**src/rtl/stepper_motion_profile.sv**
```systemverilog
// Trapezoidal step-pulse generator: ramps the step period from START_PERIOD down to
// MIN_PERIOD and back so the move ends at the same slow rate it started from.
module stepper_motion_profile #(
  parameter int PERIOD_W     = 20,
  parameter int COUNT_W      = 16,
  parameter int START_PERIOD = 50000,
  parameter int MIN_PERIOD   = 5000,
  parameter int ACCEL_STEP   = 500
) (
  input  logic               clk,
  input  logic               reset,
  input  logic               cmd_valid,
  output logic               cmd_ready,
  input  logic [COUNT_W-1:0] cmd_steps,
  input  logic               cmd_dir,
  input  logic               abort,
  output logic               step,
  output logic               direction,
  output logic               motor_enable,
  output logic               busy,
  output logic               done,
  output logic [COUNT_W-1:0] steps_remaining
);

  typedef enum logic [1:0] {IDLE, RUN, STOP} state_t;

  localparam logic [PERIOD_W:0] START_X = (PERIOD_W+1)'(START_PERIOD);
  localparam logic [PERIOD_W:0] MIN_X   = (PERIOD_W+1)'(MIN_PERIOD);
  localparam logic [PERIOD_W:0] ACC_X   = (PERIOD_W+1)'(ACCEL_STEP);

  state_t              state_q, state_d;
  logic [PERIOD_W-1:0] period_q, period_d, timer_q, timer_d;
  logic [COUNT_W-1:0]  rem_q, rem_d, ramp_q, ramp_d, r;
  logic                dir_q, dir_d, en_q, en_d, step_q, step_d;
  logic                done_q, done_d, busy_q, busy_d;
  logic [PERIOD_W:0]   p_up, p_dn;
  logic [PERIOD_W-1:0] p_up_sat, p_dn_sat;

  // One extra bit so saturation compares never see a wrapped sum/difference
  assign p_up     = {1'b0, period_q} + ACC_X;
  assign p_dn     = {1'b0, period_q} - ACC_X;
  assign p_up_sat = (p_up > START_X) ? START_X[PERIOD_W-1:0] : p_up[PERIOD_W-1:0];
  assign p_dn_sat = (p_dn[PERIOD_W] || p_dn < MIN_X) ? MIN_X[PERIOD_W-1:0] : p_dn[PERIOD_W-1:0];
  assign r        = rem_q - COUNT_W'(1);

  always_comb begin
    state_d  = state_q;
    period_d = period_q;
    timer_d  = timer_q;
    rem_d    = rem_q;
    ramp_d   = ramp_q;
    dir_d    = dir_q;
    en_d     = en_q;
    step_d   = 1'b0;
    case (state_q)
      IDLE: if (cmd_valid) begin
        dir_d = cmd_dir;
        if (cmd_steps != '0) begin
          state_d  = RUN;
          en_d     = 1'b1;
          period_d = START_X[PERIOD_W-1:0];
          timer_d  = START_X[PERIOD_W-1:0] - PERIOD_W'(1);
          rem_d    = cmd_steps;
          ramp_d   = '0;
        end else begin
          state_d = STOP;
        end
      end
      RUN: begin
        // Final step was issued last cycle; STOP now so done trails that step
        if (rem_q == '0) begin
          state_d = STOP;
        end else if (timer_q == '0) begin
          step_d = 1'b1;
          if (r == '0) begin
            period_d = period_q;
          end else if (r <= ramp_q) begin
            period_d = p_up_sat;
            ramp_d   = (ramp_q == '0) ? '0 : ramp_q - COUNT_W'(1);
          end else if ({1'b0, period_q} > MIN_X) begin
            period_d = p_dn_sat;
            ramp_d   = ramp_q + COUNT_W'(1);
          end
          rem_d   = r;
          timer_d = period_d - PERIOD_W'(1);
          if (abort) rem_d = (r < ramp_d) ? r : ramp_d;
        end else begin
          timer_d = timer_q - PERIOD_W'(1);
          if (abort) begin
            rem_d = (rem_q < ramp_q) ? rem_q : ramp_q;
            if (rem_d == '0) state_d = STOP;
          end
        end
      end
      STOP: begin
        state_d = IDLE;
        en_d    = 1'b0;
        ramp_d  = '0;
      end
      default: state_d = IDLE;
    endcase
    done_d = (state_d == STOP);
    busy_d = (state_d != IDLE);
  end

  always_ff @(posedge clk) begin
    if (reset) begin
      state_q  <= IDLE;
      period_q <= '0;
      timer_q  <= '0;
      rem_q    <= '0;
      ramp_q   <= '0;
      dir_q    <= 1'b0;
      en_q     <= 1'b0;
      step_q   <= 1'b0;
      done_q   <= 1'b0;
      busy_q   <= 1'b0;
    end else begin
      state_q  <= state_d;
      period_q <= period_d;
      timer_q  <= timer_d;
      rem_q    <= rem_d;
      ramp_q   <= ramp_d;
      dir_q    <= dir_d;
      en_q     <= en_d;
      step_q   <= step_d;
      done_q   <= done_d;
      busy_q   <= busy_d;
    end
  end

  assign cmd_ready       = (state_q == IDLE);
  assign step            = step_q;
  assign direction       = dir_q;
  assign motor_enable    = en_q;
  assign busy            = busy_q;
  assign done            = done_q;
  assign steps_remaining = rem_q;

endmodule

```
**config.mk**
```make
export PLATFORM = ihp-sg13g2
export DESIGN_NAME = stepper_motion_profile
export DESIGN_NICKNAME = d
export VERILOG_FILES = /design/src/rtl/stepper_motion_profile.sv
export SDC_FILE = /design/constraint.sdc
export NUM_CORES = 1
export LEC_CHECK = 0
export ABC_AREA = 1
export BUFFER_PORTS_ARGS = -buffer_cell sg13g2_buf_2
export CORE_ASPECT_RATIO = 0.9
export CORE_MARGIN = 22
export CORE_UTILIZATION = 63
export CTS_CLUSTER_DIAMETER = 120
export DETAILED_ROUTE_END_ITERATION = 12
export PLACE_DENSITY = 0.83
export SKIP_LAST_GASP = 1
export SLEW_MARGIN = 0
export SYNTH_ARGS = -nofsm -noshare
export SYNTH_HDL_FRONTEND = slang
export SYNTH_SLANG_ARGS = --single-unit
```
**constraint.sdc**
```tcl
create_clock -name clk -period 3.5 [get_ports clk]
set_input_delay 0 -clock clk [delete_from_list [all_inputs] [get_ports clk]]
set_output_delay 0 -clock clk [all_outputs]
set_load 0.02 [all_outputs]
```
==> results of run 1 <==
## worst max-delay path, delay by kind of cell, from the launching register on
kind,cells,cell delay (ns)
AOI/OAI and AO/OA,5,0.50
DFF,1,0.18
xor gates and xnor gates,1,0.10
buffers and inverters,7,0.79
and+or+nand+nor,16,1.78
## logic make-up after synthesis
kind of cell,Yosys count
simple gates,636
compound gates,274
flops,78
other cells,1
xor+xnor,32
buf+inv,228
## metrics by stage
step,util,instance area [µm²]
final,0.772,16400
after global routing,0.772,16400
after CTS,0.747,15900
after detailed placement,0.696,14800
after global placement,0.696,14800
after floorplan,-,14400
## area by class of cell
type,instances,area (µm²)
repair buffers,211,1900
clock buffers,17,749
inverters,144,806
fillers,1042,4840
flip-flops and latches,78,3820
multi-input cells,942,8530
tie cells,78,566
clock inverters,2,10.9
## power by group
group,internal (mW),total (mW),switching (mW)
combinational,0.563,1.62,1.06
sequential,1.32,1.38,0.0631
clock,0.685,0.991,0.306
total,2.57,4.00,1.43
## Yosys cell counts
cell	count	share of area
a21o_1	9	0.0083
a21oi_1	117	0.077
a221oi_1	23	0.024
a22oi_1	26	0.020
and2_1	11	0.0072
and3_1	3	0.0028
buf_1	57	0.030
buf_16	1	0.0033
buf_2	16	0.011
buf_4	5	0.0053
buf_8	5	0.0085
dfrbpq_1	78	0.28
inv_1	139	0.055
inv_2	4	0.0021
inv_4	1	0.00079
nand2_1	276	0.14
nand2_2	22	0.017
nand2b_1	18	0.012
nand3_1	95	0.062
nand3b_1	4	0.0037
nand4_1	21	0.017
nor2_1	117	0.061
nor2_2	11	0.0087
nor2b_1	17	0.011
nor3_1	19	0.012
nor3_2	6	0.0071
nor4_1	14	0.011
o21ai_1	99	0.065
or2_1	2	0.0013
tiehi	1	0.00053
xnor2_1	28	0.029
xor2_1	4	0.0042
## routing by layer
metal   up-vias  part of all wire  track usage
Metal5        -            0.0031     0.000382
Metal4       15             0.090      0.00742
Metal3      575              0.49        0.233
Metal2     4208              0.42        0.287
Metal1     4547                 -            -
## sequential cells by signal (all words and copies together), names as in the netlist
register,flops
period_q,20
timer_q,20
ramp_q,16
steps_remaining,16
state_q,2
busy,1
direction,1
motor_enable,1
step,1
## timing repair
action	CTS	global route
gates cloned	0	0
pin swaps	2	30
endpoints found under the hold margin	22	0
hold buffers	18	0
setup buffers	3	39
endpoints found under the setup margin	22	29
resized for setup	5	56
## how the worst min path moves through the flow
stage             startpoint                  end  slack [ns]
4_1_cts                abort   steps_remaining[3]       0.003
6_report               abort   steps_remaining[3]        0.02
3_3_place_gp           reset         motor_enable        0.16
5_1_grt        cmd_steps[15]  steps_remaining[15]        0.01
2_1_floorplan      cmd_valid            direction        0.13
3_5_place_dp           reset         motor_enable        0.16
==> impl_results.md, run 1 <==
- Run status: complete, but fails checks
- Violations in the final reports: max-fanout violations
- Fraction of layout instances using a drive strength above 1: 0.109
- Area of the core region: 21200 µm²
- Number of distinct library cells after synthesis: 32
- Initial DRC count: 720
- Complex-gate fraction of the synthesized area: 0.195
- Smallest setup slack after layout: ~0.007 ns
- Maximum fanout encountered on the critical timing path: 6
- Detailed-route wire length: ~36000 µm
- Cell area after synthesis: about 14000 µm²
- End of the critical path: timer_q[18]
- Cell count after placement: 1393
- Length of routed Metal4 wiring: about 3300 µm
- Final hold viol count: 0
- Initial antenna violation count: 0
- Tightest Hold Check Type: primary input to flip-flop
- Tightest slew margin relative to the limit: 0.840
- Kind of critical path: flip-flop to flip-flop
- Detailed Place HPWL: 27600 µm
- RePlAce Congestion: 0.559
- Total track usage: 0.131
- Share of the cycle needed by the critical path after routing: 0.998
- Maximum number of pins on one net before global-route repair: 17
- Cell type with the highest occurrence count on the critical path: nand2_2
- Vertical die dimension: 185 µm
- Worst reg2reg path startpoint: steps_remaining[3]
- Warnings from Yosys: 1
- Setup slack on the worst flop-to-flop path: 0.007 ns
- Global-route wire length before repair: 55700 µm
- Avg Synthesized Cell Area: 11.1 µm²
- Antenna diode count: 0
- Crit path launch: steps_remaining[3]
- Cell count of the worst hold path: 4
- Max Fclk: 0.286 GHz
- Max-fanout violation count: 1
- Slowest cell on crit path: nor3_2
- Overflow after GRT: 0
- Largest incremental delay on the critical path: 0.20 ns
- DRC Markers: 0
- Most common cell after layout, fill and taps aside: nand2_1
- Sequential cell area fraction in the yosys report: 0.276
- Transition time of the tightest slew-check pin: 0.401 ns
- Peak VDD IR: between 9 and 10 mV
- Via count of the first global-routing pass: around 8900
- Commonest cells after routing, fill and taps aside: nand2_1 (261), inv_1 (140), buf_1 (129)
- Number of clock sinks: 78
- Quantity of I/O buffers inserted on ports: 42
- Number of setup violations in the final report: 0
- Power density over the cells: 244 nW/µm²
- Combinational family with the most area after synthesis: simple AND/OR/NAND/NOR gates
- Number of tap cells inserted: 0
- Inserted Clock Buffers: 17
- CTS Root Cell: buf_8
- Drt wl/cell: 24.7 µm
- Number of vias per cell after detailed routing: 6.35
- Post-route setup TNS: 0 ns
- Critical register-to-register path endpoint: timer_q[18]
- Simple-Gate Fraction of Synth Area: 0.380
- Metal2 wire length: 15200 µm
- Number of nets at the end of the flow: 1493
- Maximum buffer depth of the clock tree: 2
- Total Power: 4.00 mW
- Overall via count from detail_route: 9345
- Standard-cell row count: 36
- RSZ-0062 raised after global routing: true
- Startpoint types: flip-flop
- Reg2reg path depth: 29
- Initial core utilization: 0.651
- Hold slack: between 0.02 and 0.025 ns
- Pre-antenna DRT Iters: 5
- ANT nets after route: 0
- Worst setup EP type: flip-flop
- Gate count of the mapped netlist: 1249
- MaxCap Viol Count: 0
- Pre-CTS WS: -0.103 ns
- Layout overhead on the synthesized area: 18.6%
- Metal3 layer wire length in the routed design: 17800 µm
- Xor/xnor share of the synthesized area: 0.0336
- Die width: 200 µm
- Die outline area: 36900 µm²
- CP required: 3.67 ns
- Min Tclk post-route: 3.49 ns
- Final Skew: about 0.0050 ns
- Mux share of post-synthesis cell area: 0
- Max Transition Viols Final: 0
- Final Non-Filler Cells: 1472
- Clock-pin slew on the worst setup and hold paths: 0.03 ns
- H-tree levels: 4
- Leakage dissipation: 390 nW
- IO Count: 43
- Latest clock arrival within the worst-skew pair: 0.30 ns
- Yosys reg bits: 78
- Clock tree from TritonCTS: built
- CP Data Arrival Time: 3.66 ns
Power figures use the tool's default switching activity.
==> inputs of run 2 (changes only) <==
--- a/config.mk
+++ b/config.mk
@@ -9,10 +9,9 @@
 export BUFFER_PORTS_ARGS = -buffer_cell sg13g2_buf_2
 export CORE_ASPECT_RATIO = 0.9
 export CORE_MARGIN = 22
-export CORE_UTILIZATION = 63
+export CORE_UTILIZATION = 30
 export CTS_CLUSTER_DIAMETER = 120
 export DETAILED_ROUTE_END_ITERATION = 12
-export PLACE_DENSITY = 0.83
 export SKIP_LAST_GASP = 1
 export SLEW_MARGIN = 0
 export SYNTH_ARGS = -nofsm -noshare
==> run 2 against run 1 <==
The flow still finishes with violations (max-fanout violations). Count of clock-buffer cells in the layout unchanged. Combinational power about the same. Clock power about the same. Critical path depth up 5. Die area up 81%. Sequential power about the same. Global-route usage down 5.9 points. Largest cell class unchanged. Largest power group unchanged.
==> impl_results.md, run 2 (synthesized netlist as in run 1, its figures left out) <==
- Run status: complete, but fails checks (unchanged)
- Violations in the final reports: max-fanout violations (unchanged)
- H-tree levels: 4 (unchanged)
- Latest clock arrival within the worst-skew pair: 0.30 ns (about the same)
- Worst setup EP type: flip-flop (unchanged)
- Transition time of the tightest slew-check pin: 0.551 ns (was 0.401 ns)
- Largest registers: period_q x20, timer_q x20 (unchanged)
- Total Power: 4.00 mW (about the same)
- Critical register-to-register path endpoint: timer_q[19] (was timer_q[18])
- Overflow after GRT: 0 (unchanged)
- Global-route wire length before repair: 56600 µm (was 55700 µm)
- Die outline area: 66900 µm² (was 36900 µm²)
- Number of tap cells inserted: 0 (unchanged)
- Inserted Clock Buffers: 17 (unchanged)
- Vertical die dimension: 248 µm (was 185 µm)
- Cell type with the highest occurrence count on the critical path: nand2_2 (unchanged)
- Crit path launch: steps_remaining[3] (unchanged)
- Final Skew: 0.00696 ns (was 0.00498 ns)
- Reg2reg path depth: 34 (was 29)
- Number of clock sinks: 78 (unchanged)
- IO Count: 43 (unchanged)
- Pre-CTS WS: -0.110 ns (was -0.103 ns)
- Min Tclk post-route: 3.34 ns (was 3.49 ns)
- Standard-cell row count: 53 (was 36)
- Max Transition Viols Final: 0 (unchanged)
- Die width: 270 µm (was 200 µm)
- Number of vias per cell after detailed routing: 6.12 (was 6.35)
- Layout overhead on the synthesized area: 19.8% (was 18.6%)
- Largest incremental delay on the critical path: 0.19 ns (was 0.20 ns)
- End of the critical path: timer_q[19] (was timer_q[18])
- Clock tree from TritonCTS: built (unchanged)
- Smallest setup slack after layout: 0.164 ns (was 0.00718 ns)
- RSZ-0062 raised after global routing: true (unchanged)
- Pre-antenna DRT Iters: 5 (unchanged)
- CTS Root Cell: buf_8 (unchanged)
- Number of setup violations in the final report: 0 (unchanged)
- Via count of the first global-routing pass: 8613 (was 8917)
- Slowest cell on crit path: dfrbpq_2 (was nor3_2)
- Number of nets at the end of the flow: 1504 (was 1493)
- Startpoint types: flip-flop (unchanged)
- Commonest cells after routing, fill and taps aside: nand2_1 (248), buf_1 (140), inv_1 (138) (was nand2_1 (261), inv_1 (140), buf_1 (129))
- Most common cell after layout, fill and taps aside: nand2_1 (unchanged)
- Core utilization of the finished layout: 0.366 (was 0.772)
- Final hold viol count: 0 (unchanged)
- ANT nets after route: 0 (unchanged)
- Leakage dissipation: 1860 nW (was 390 nW)
- Tightest slew margin relative to the limit: 0.780 (was 0.840)
- Clock-pin slew on the worst setup and hold paths: 0.03 ns (about the same)
- Detailed Place HPWL: 29700 µm (was 27600 µm)
- Peak VDD IR: 15.9 mV (was 9.27 mV)
- RePlAce Congestion: 0.488 (was 0.559)
- Maximum buffer depth of the clock tree: 2 (unchanged)
- Max-fanout violation count: 1 (unchanged)
- Setup slack on the worst flop-to-flop path: 0.16 ns (was 0.007 ns)
- Area of the core region: 45300 µm² (was 21200 µm²)
- Max Fclk: 0.300 GHz (was 0.286 GHz)
- Antenna diode count: 0 (unchanged)
- Maximum number of pins on one net before global-route repair: 17 (unchanged)
- CP required: 3.67 ns (about the same)
- Overall via count from detail_route: 9071 (was 9345)
- Share of the cycle needed by the critical path after routing: 0.953 (was 0.998)
- Kind of critical path: flip-flop to flip-flop (unchanged)
- DRC Markers: 0 (unchanged)
- MaxCap Viol Count: 0 (unchanged)
- Maximum fanout encountered on the critical timing path: 6 (unchanged)
- Initial core utilization: 0.305 (was 0.651)
- Tightest Hold Check Type: primary input to flip-flop (unchanged)
- CP Data Arrival Time: 3.51 ns (was 3.66 ns)
- Detailed-route wire length: 37500 µm (was 36400 µm)
- Drt wl/cell: 25.3 µm (was 24.7 µm)
- Total track usage: 0.0717 (was 0.131)
- Quantity of I/O buffers inserted on ports: 42 (unchanged)
- Worst reg2reg path startpoint: steps_remaining[3] (unchanged)
- Fraction of layout instances using a drive strength above 1: 0.123 (was 0.109)
- Power density over the cells: 241 nW/µm² (was 244 nW/µm²)
- Initial DRC count: 585 (was 720)
- Initial antenna violation count: 0 (unchanged)
run 2: cell count changes in the layout (fill, tap and decap cells not counted), sizes merged:
cell	change
buf	+9
dlygate4sd3	+2
run 2: worst max-delay path: cells and delay by family, from the launching register on:
family	cells	cell delay, ns
AO/OA/AOI/OAI	2	0.16
buffers and inverters	3	0.31
flip-flops	1	0.19
AND/OR/NAND/NOR	29	2.55
run 2: stage by stage:
step	setup TNS [ns]	hold slack, ns	std cells	area, µm²
finish	0	0.0113	1483	16600
global route	-0.506	0.00836	1483	16600
detailed placement	-0.707	0.195	1384	14700
floorplan	0	0.125	1326	14400
global placement	-0.0262	0.194	1384	14700
CTS	0	0.00528	1426	15800
run 2: how the worst min path moves through the flow:
stage	end	startpoint	cells after the start	slack, ns
6_report	steps_remaining[15]	cmd_steps[15]	3	0.01
5_1_grt	steps_remaining[15]	cmd_steps[15]	3	0.008
4_1_cts	steps_remaining[15]	cmd_steps[15]	3	0.005
3_5_place_dp	period_q[17]	reset	2	0.19
3_3_place_gp	period_q[18]	reset	2	0.19
2_1_floorplan	direction	cmd_valid	2	0.13
run 2: timing repair:
action	CTS	global route
resized for setup	2	82
pin swaps	3	36
endpoints found under the hold margin	22	0
hold buffers	20	0
setup endpoints to repair	20	25
setup buffers	3	57
run 2: metal layers:
metal,track usage,wire length [µm],vias to the layer above
Metal4,0.000258,2020,4
Metal3,0.120,17200,357
Metal2,0.171,18200,4146
Metal5,0.000617,90,-
Metal1,-,-,4564
run 2: cell type report:
type,count,area [µm²]
clock inverter,2,10.9
fill,3031,28700
tie,78,566
inverter,144,806
sequential,78,3830
timing repair buffer,222,2000
multi-input combinational,942,8610
clock buffer,17,749
run 2: power by group:
group / switching, mW / internal (mW) / total, mW
Sequential: 0.0696 / 1.32 / 1.39
Combinational: 1.04 / 0.565 / 1.61
Clock: 0.314 / 0.685 / 1.00
Total: 1.42 / 2.57 / 4.00
==> inputs of run 3 (changes only) <==
==> constraint.sdc (replaced) <==
create_clock -name clk -period 4.3 [get_ports clk]
set_input_delay 0 -clock clk [delete_from_list [all_inputs] [get_ports clk]]
set_output_delay 0 -clock clk [all_outputs]
set_load 0.02 [all_outputs]
==> run 3 against run 2 <==
The flow still finishes with violations (max-fanout violations). Non-clock buffer count is 85 lower. Setup slack better by 0.19 ns. First-iteration DRC count is 0.85% higher. Die area stayed put. Utilization is 2.0 points lower. Clock skew is 0.0022 ns higher. Sequential power is 19% lower. Highest routed layer unchanged.
==> impl_results.md, run 3 (synthesized netlist as in run 1, its figures left out) <==
- Run status: complete, but fails checks (unchanged)
- Violations in the final reports: max-fanout violations (unchanged)
- RePlAce Congestion: 0.486 (was 0.488)
- Maximum fanout encountered on the critical timing path: 8 (was 6)
- Overall via count from detail_route: 8706 (was 9071)
- CP Data Arrival Time: 4.12 ns (was 3.51 ns)
- Antenna diode count: 0 (unchanged)
- Kind of critical path: flip-flop to flip-flop (unchanged)
- Via count of the first global-routing pass: 8478 (was 8613)
- Inserted Clock Buffers: 17 (unchanged)
- Largest incremental delay on the critical path: 0.28 ns (was 0.19 ns)
- Peak VDD IR: 7.40 mV (was 15.9 mV)
- Most common cell after layout, fill and taps aside: nand2_1 (unchanged)
- RSZ-0062 raised after global routing: false (was true)
- Tightest Hold Check Type: primary input to flip-flop (unchanged)
- Number of setup violations in the final report: 0 (unchanged)
- Min Tclk post-route: 3.94 ns (was 3.34 ns)
- Max-fanout violation count: 1 (unchanged)
- Slowest cell on crit path: nor3_2 (was dfrbpq_2)
- H-tree levels: 4 (unchanged)
- Detailed Place HPWL: 29500 µm (was 29700 µm)
- ANT nets after route: 0 (unchanged)
- Clock-pin slew on the worst setup and hold paths: 0.03 ns (about the same)
- Final Non-Filler Cells: 1398 (was 1483)
- Cell count after placement: 1351 (was 1384)
- Total track usage: 0.0719 (was 0.0717)
- Drt wl/cell: 26.1 µm (was 25.3 µm)
- Initial DRC count: 590 (was 585)
- DRC Markers: 0 (unchanged)
- Final Skew: 0.00918 ns (was 0.00696 ns)
- Leakage dissipation: 1900 nW (was 1860 nW)
- Initial core utilization: 0.305 (unchanged)
- Tightest slew margin relative to the limit: 0.787 (was 0.780)
- Startpoint types: flip-flop (unchanged)
- Number of vias per cell after detailed routing: 6.23 (was 6.12)
- Transition time of the tightest slew-check pin: 0.533 ns (was 0.551 ns)
- Quantity of I/O buffers inserted on ports: 42 (unchanged)
- MaxCap Viol Count: 0 (unchanged)
- IO Count: 43 (unchanged)
- Die width: 270 µm (unchanged)
- Latest clock arrival within the worst-skew pair: 0.30 ns (about the same)
- Area of the core region: 45300 µm² (unchanged)
- Cell type with the highest occurrence count on the critical path: nand2_1 (was nand2_2)
- Power density over the cells: 197 nW/µm² (was 241 nW/µm²)
- Largest registers: period_q x20, timer_q x20 (unchanged)
- Max Fclk: 0.254 GHz (was 0.300 GHz)
- Max Transition Viols Final: 0 (unchanged)
- Overflow after GRT: 0 (unchanged)
- Commonest cells after routing, fill and taps aside: nand2_1 (276), inv_1 (141), a21oi_1 (117) (was nand2_1 (248), buf_1 (140), inv_1 (138))
- Detailed-route wire length: 36500 µm (was 37500 µm)
- Vertical die dimension: 248 µm (unchanged)
- Standard-cell row count: 53 (unchanged)
- Clock tree from TritonCTS: built (unchanged)
- Global-route wire length before repair: 56600 µm (about the same)
- Maximum buffer depth of the clock tree: 2 (unchanged)
- Share of the cycle needed by the critical path after routing: 0.917 (was 0.953)
- CP required: 4.48 ns (was 3.67 ns)
- Number of clock sinks: 78 (unchanged)
- Pre-antenna DRT Iters: 5 (unchanged)
- Die outline area: 66900 µm² (unchanged)
- Number of nets at the end of the flow: 1419 (was 1504)
- Number of tap cells inserted: 0 (unchanged)
- Layout overhead on the synthesized area: 13.1% (was 19.8%)
- CTS Root Cell: buf_8 (unchanged)
- Maximum number of pins on one net before global-route repair: 17 (unchanged)
- Worst setup EP type: flip-flop (unchanged)
- Initial antenna violation count: 0 (unchanged)
- Final hold viol count: 0 (unchanged)
- Post-route setup TNS: 0 ns (unchanged)
- Fraction of layout instances using a drive strength above 1: 0.0780 (was 0.123)
## run 3: per-stage QoR
stage	setup WS, ns	cell area (µm²)	total power, mW	util	hold slack, ns
2_1_floorplan	1.16	14400	1.95	-	0.125
3_3_place_gp	0.281	14500	2.22	0.319	0.206
3_5_place_dp	0.187	14500	2.22	0.319	0.208
4_1_cts	0.146	15600	3.07	0.344	0.0812
5_1_grt	0.00871	15600	3.26	0.345	0.108
6_report	0.358	15600	3.09	0.345	0.103
## run 3: layer usage
layer	track usage	wire, µm	vias to the layer above
Metal1	-	-	4393
Metal2	0.168	17500	3998
Metal3	0.123	17200	313
Metal4	0.00149	1840	2
Metal5	0	4	-
## run 3: worst max-delay path, delay by kind of cell, from the launching register on
kind,cells,cell delay (ns)
and+or+nand+nor,19,2.12
buffers and inverters,5,0.74
AOI/OAI and AO/OA,4,0.50
DFF,1,0.23
xor gates and xnor gates,1,0.21
## run 3: what timing repair did
item,4_1_cts,5_1_grt
setup buffers,0,7
setup endpoints to repair,0,23
hold buffers,21,0
gates resized for setup,0,2
hold endpoints to repair,25,0
## run 3: worst paths after layout
path	slack [ns]	cells after the start	end	startpoint
worst max-delay path	0.36	29	steps_remaining[11]	steps_remaining[1]
worst max register to register	0.36	29	steps_remaining[11]	steps_remaining[1]
worst min register to register	0.30	2	ramp_q[6]	ramp_q[6]
worst min-delay path	0.10	4	steps_remaining[15]	abort
## run 3: cell type report
cell class	count	area (µm²)
clock buffers	17	749
clock inverters	2	10.9
fillers	3097	29700
inverters	144	797
multi-input cells	942	8410
flip-flops and latches	78	3820
tie cells	78	566
repair buffers	137	1290
## run 3: power breakdown
part | switching, mW | internal, mW | total (mW)
Combinational | 0.763 | 0.360 | 1.12
Sequential | 0.0614 | 1.07 | 1.13
Clock | 0.270 | 0.558 | 0.830
Total | 1.09 | 1.99 | 3.09
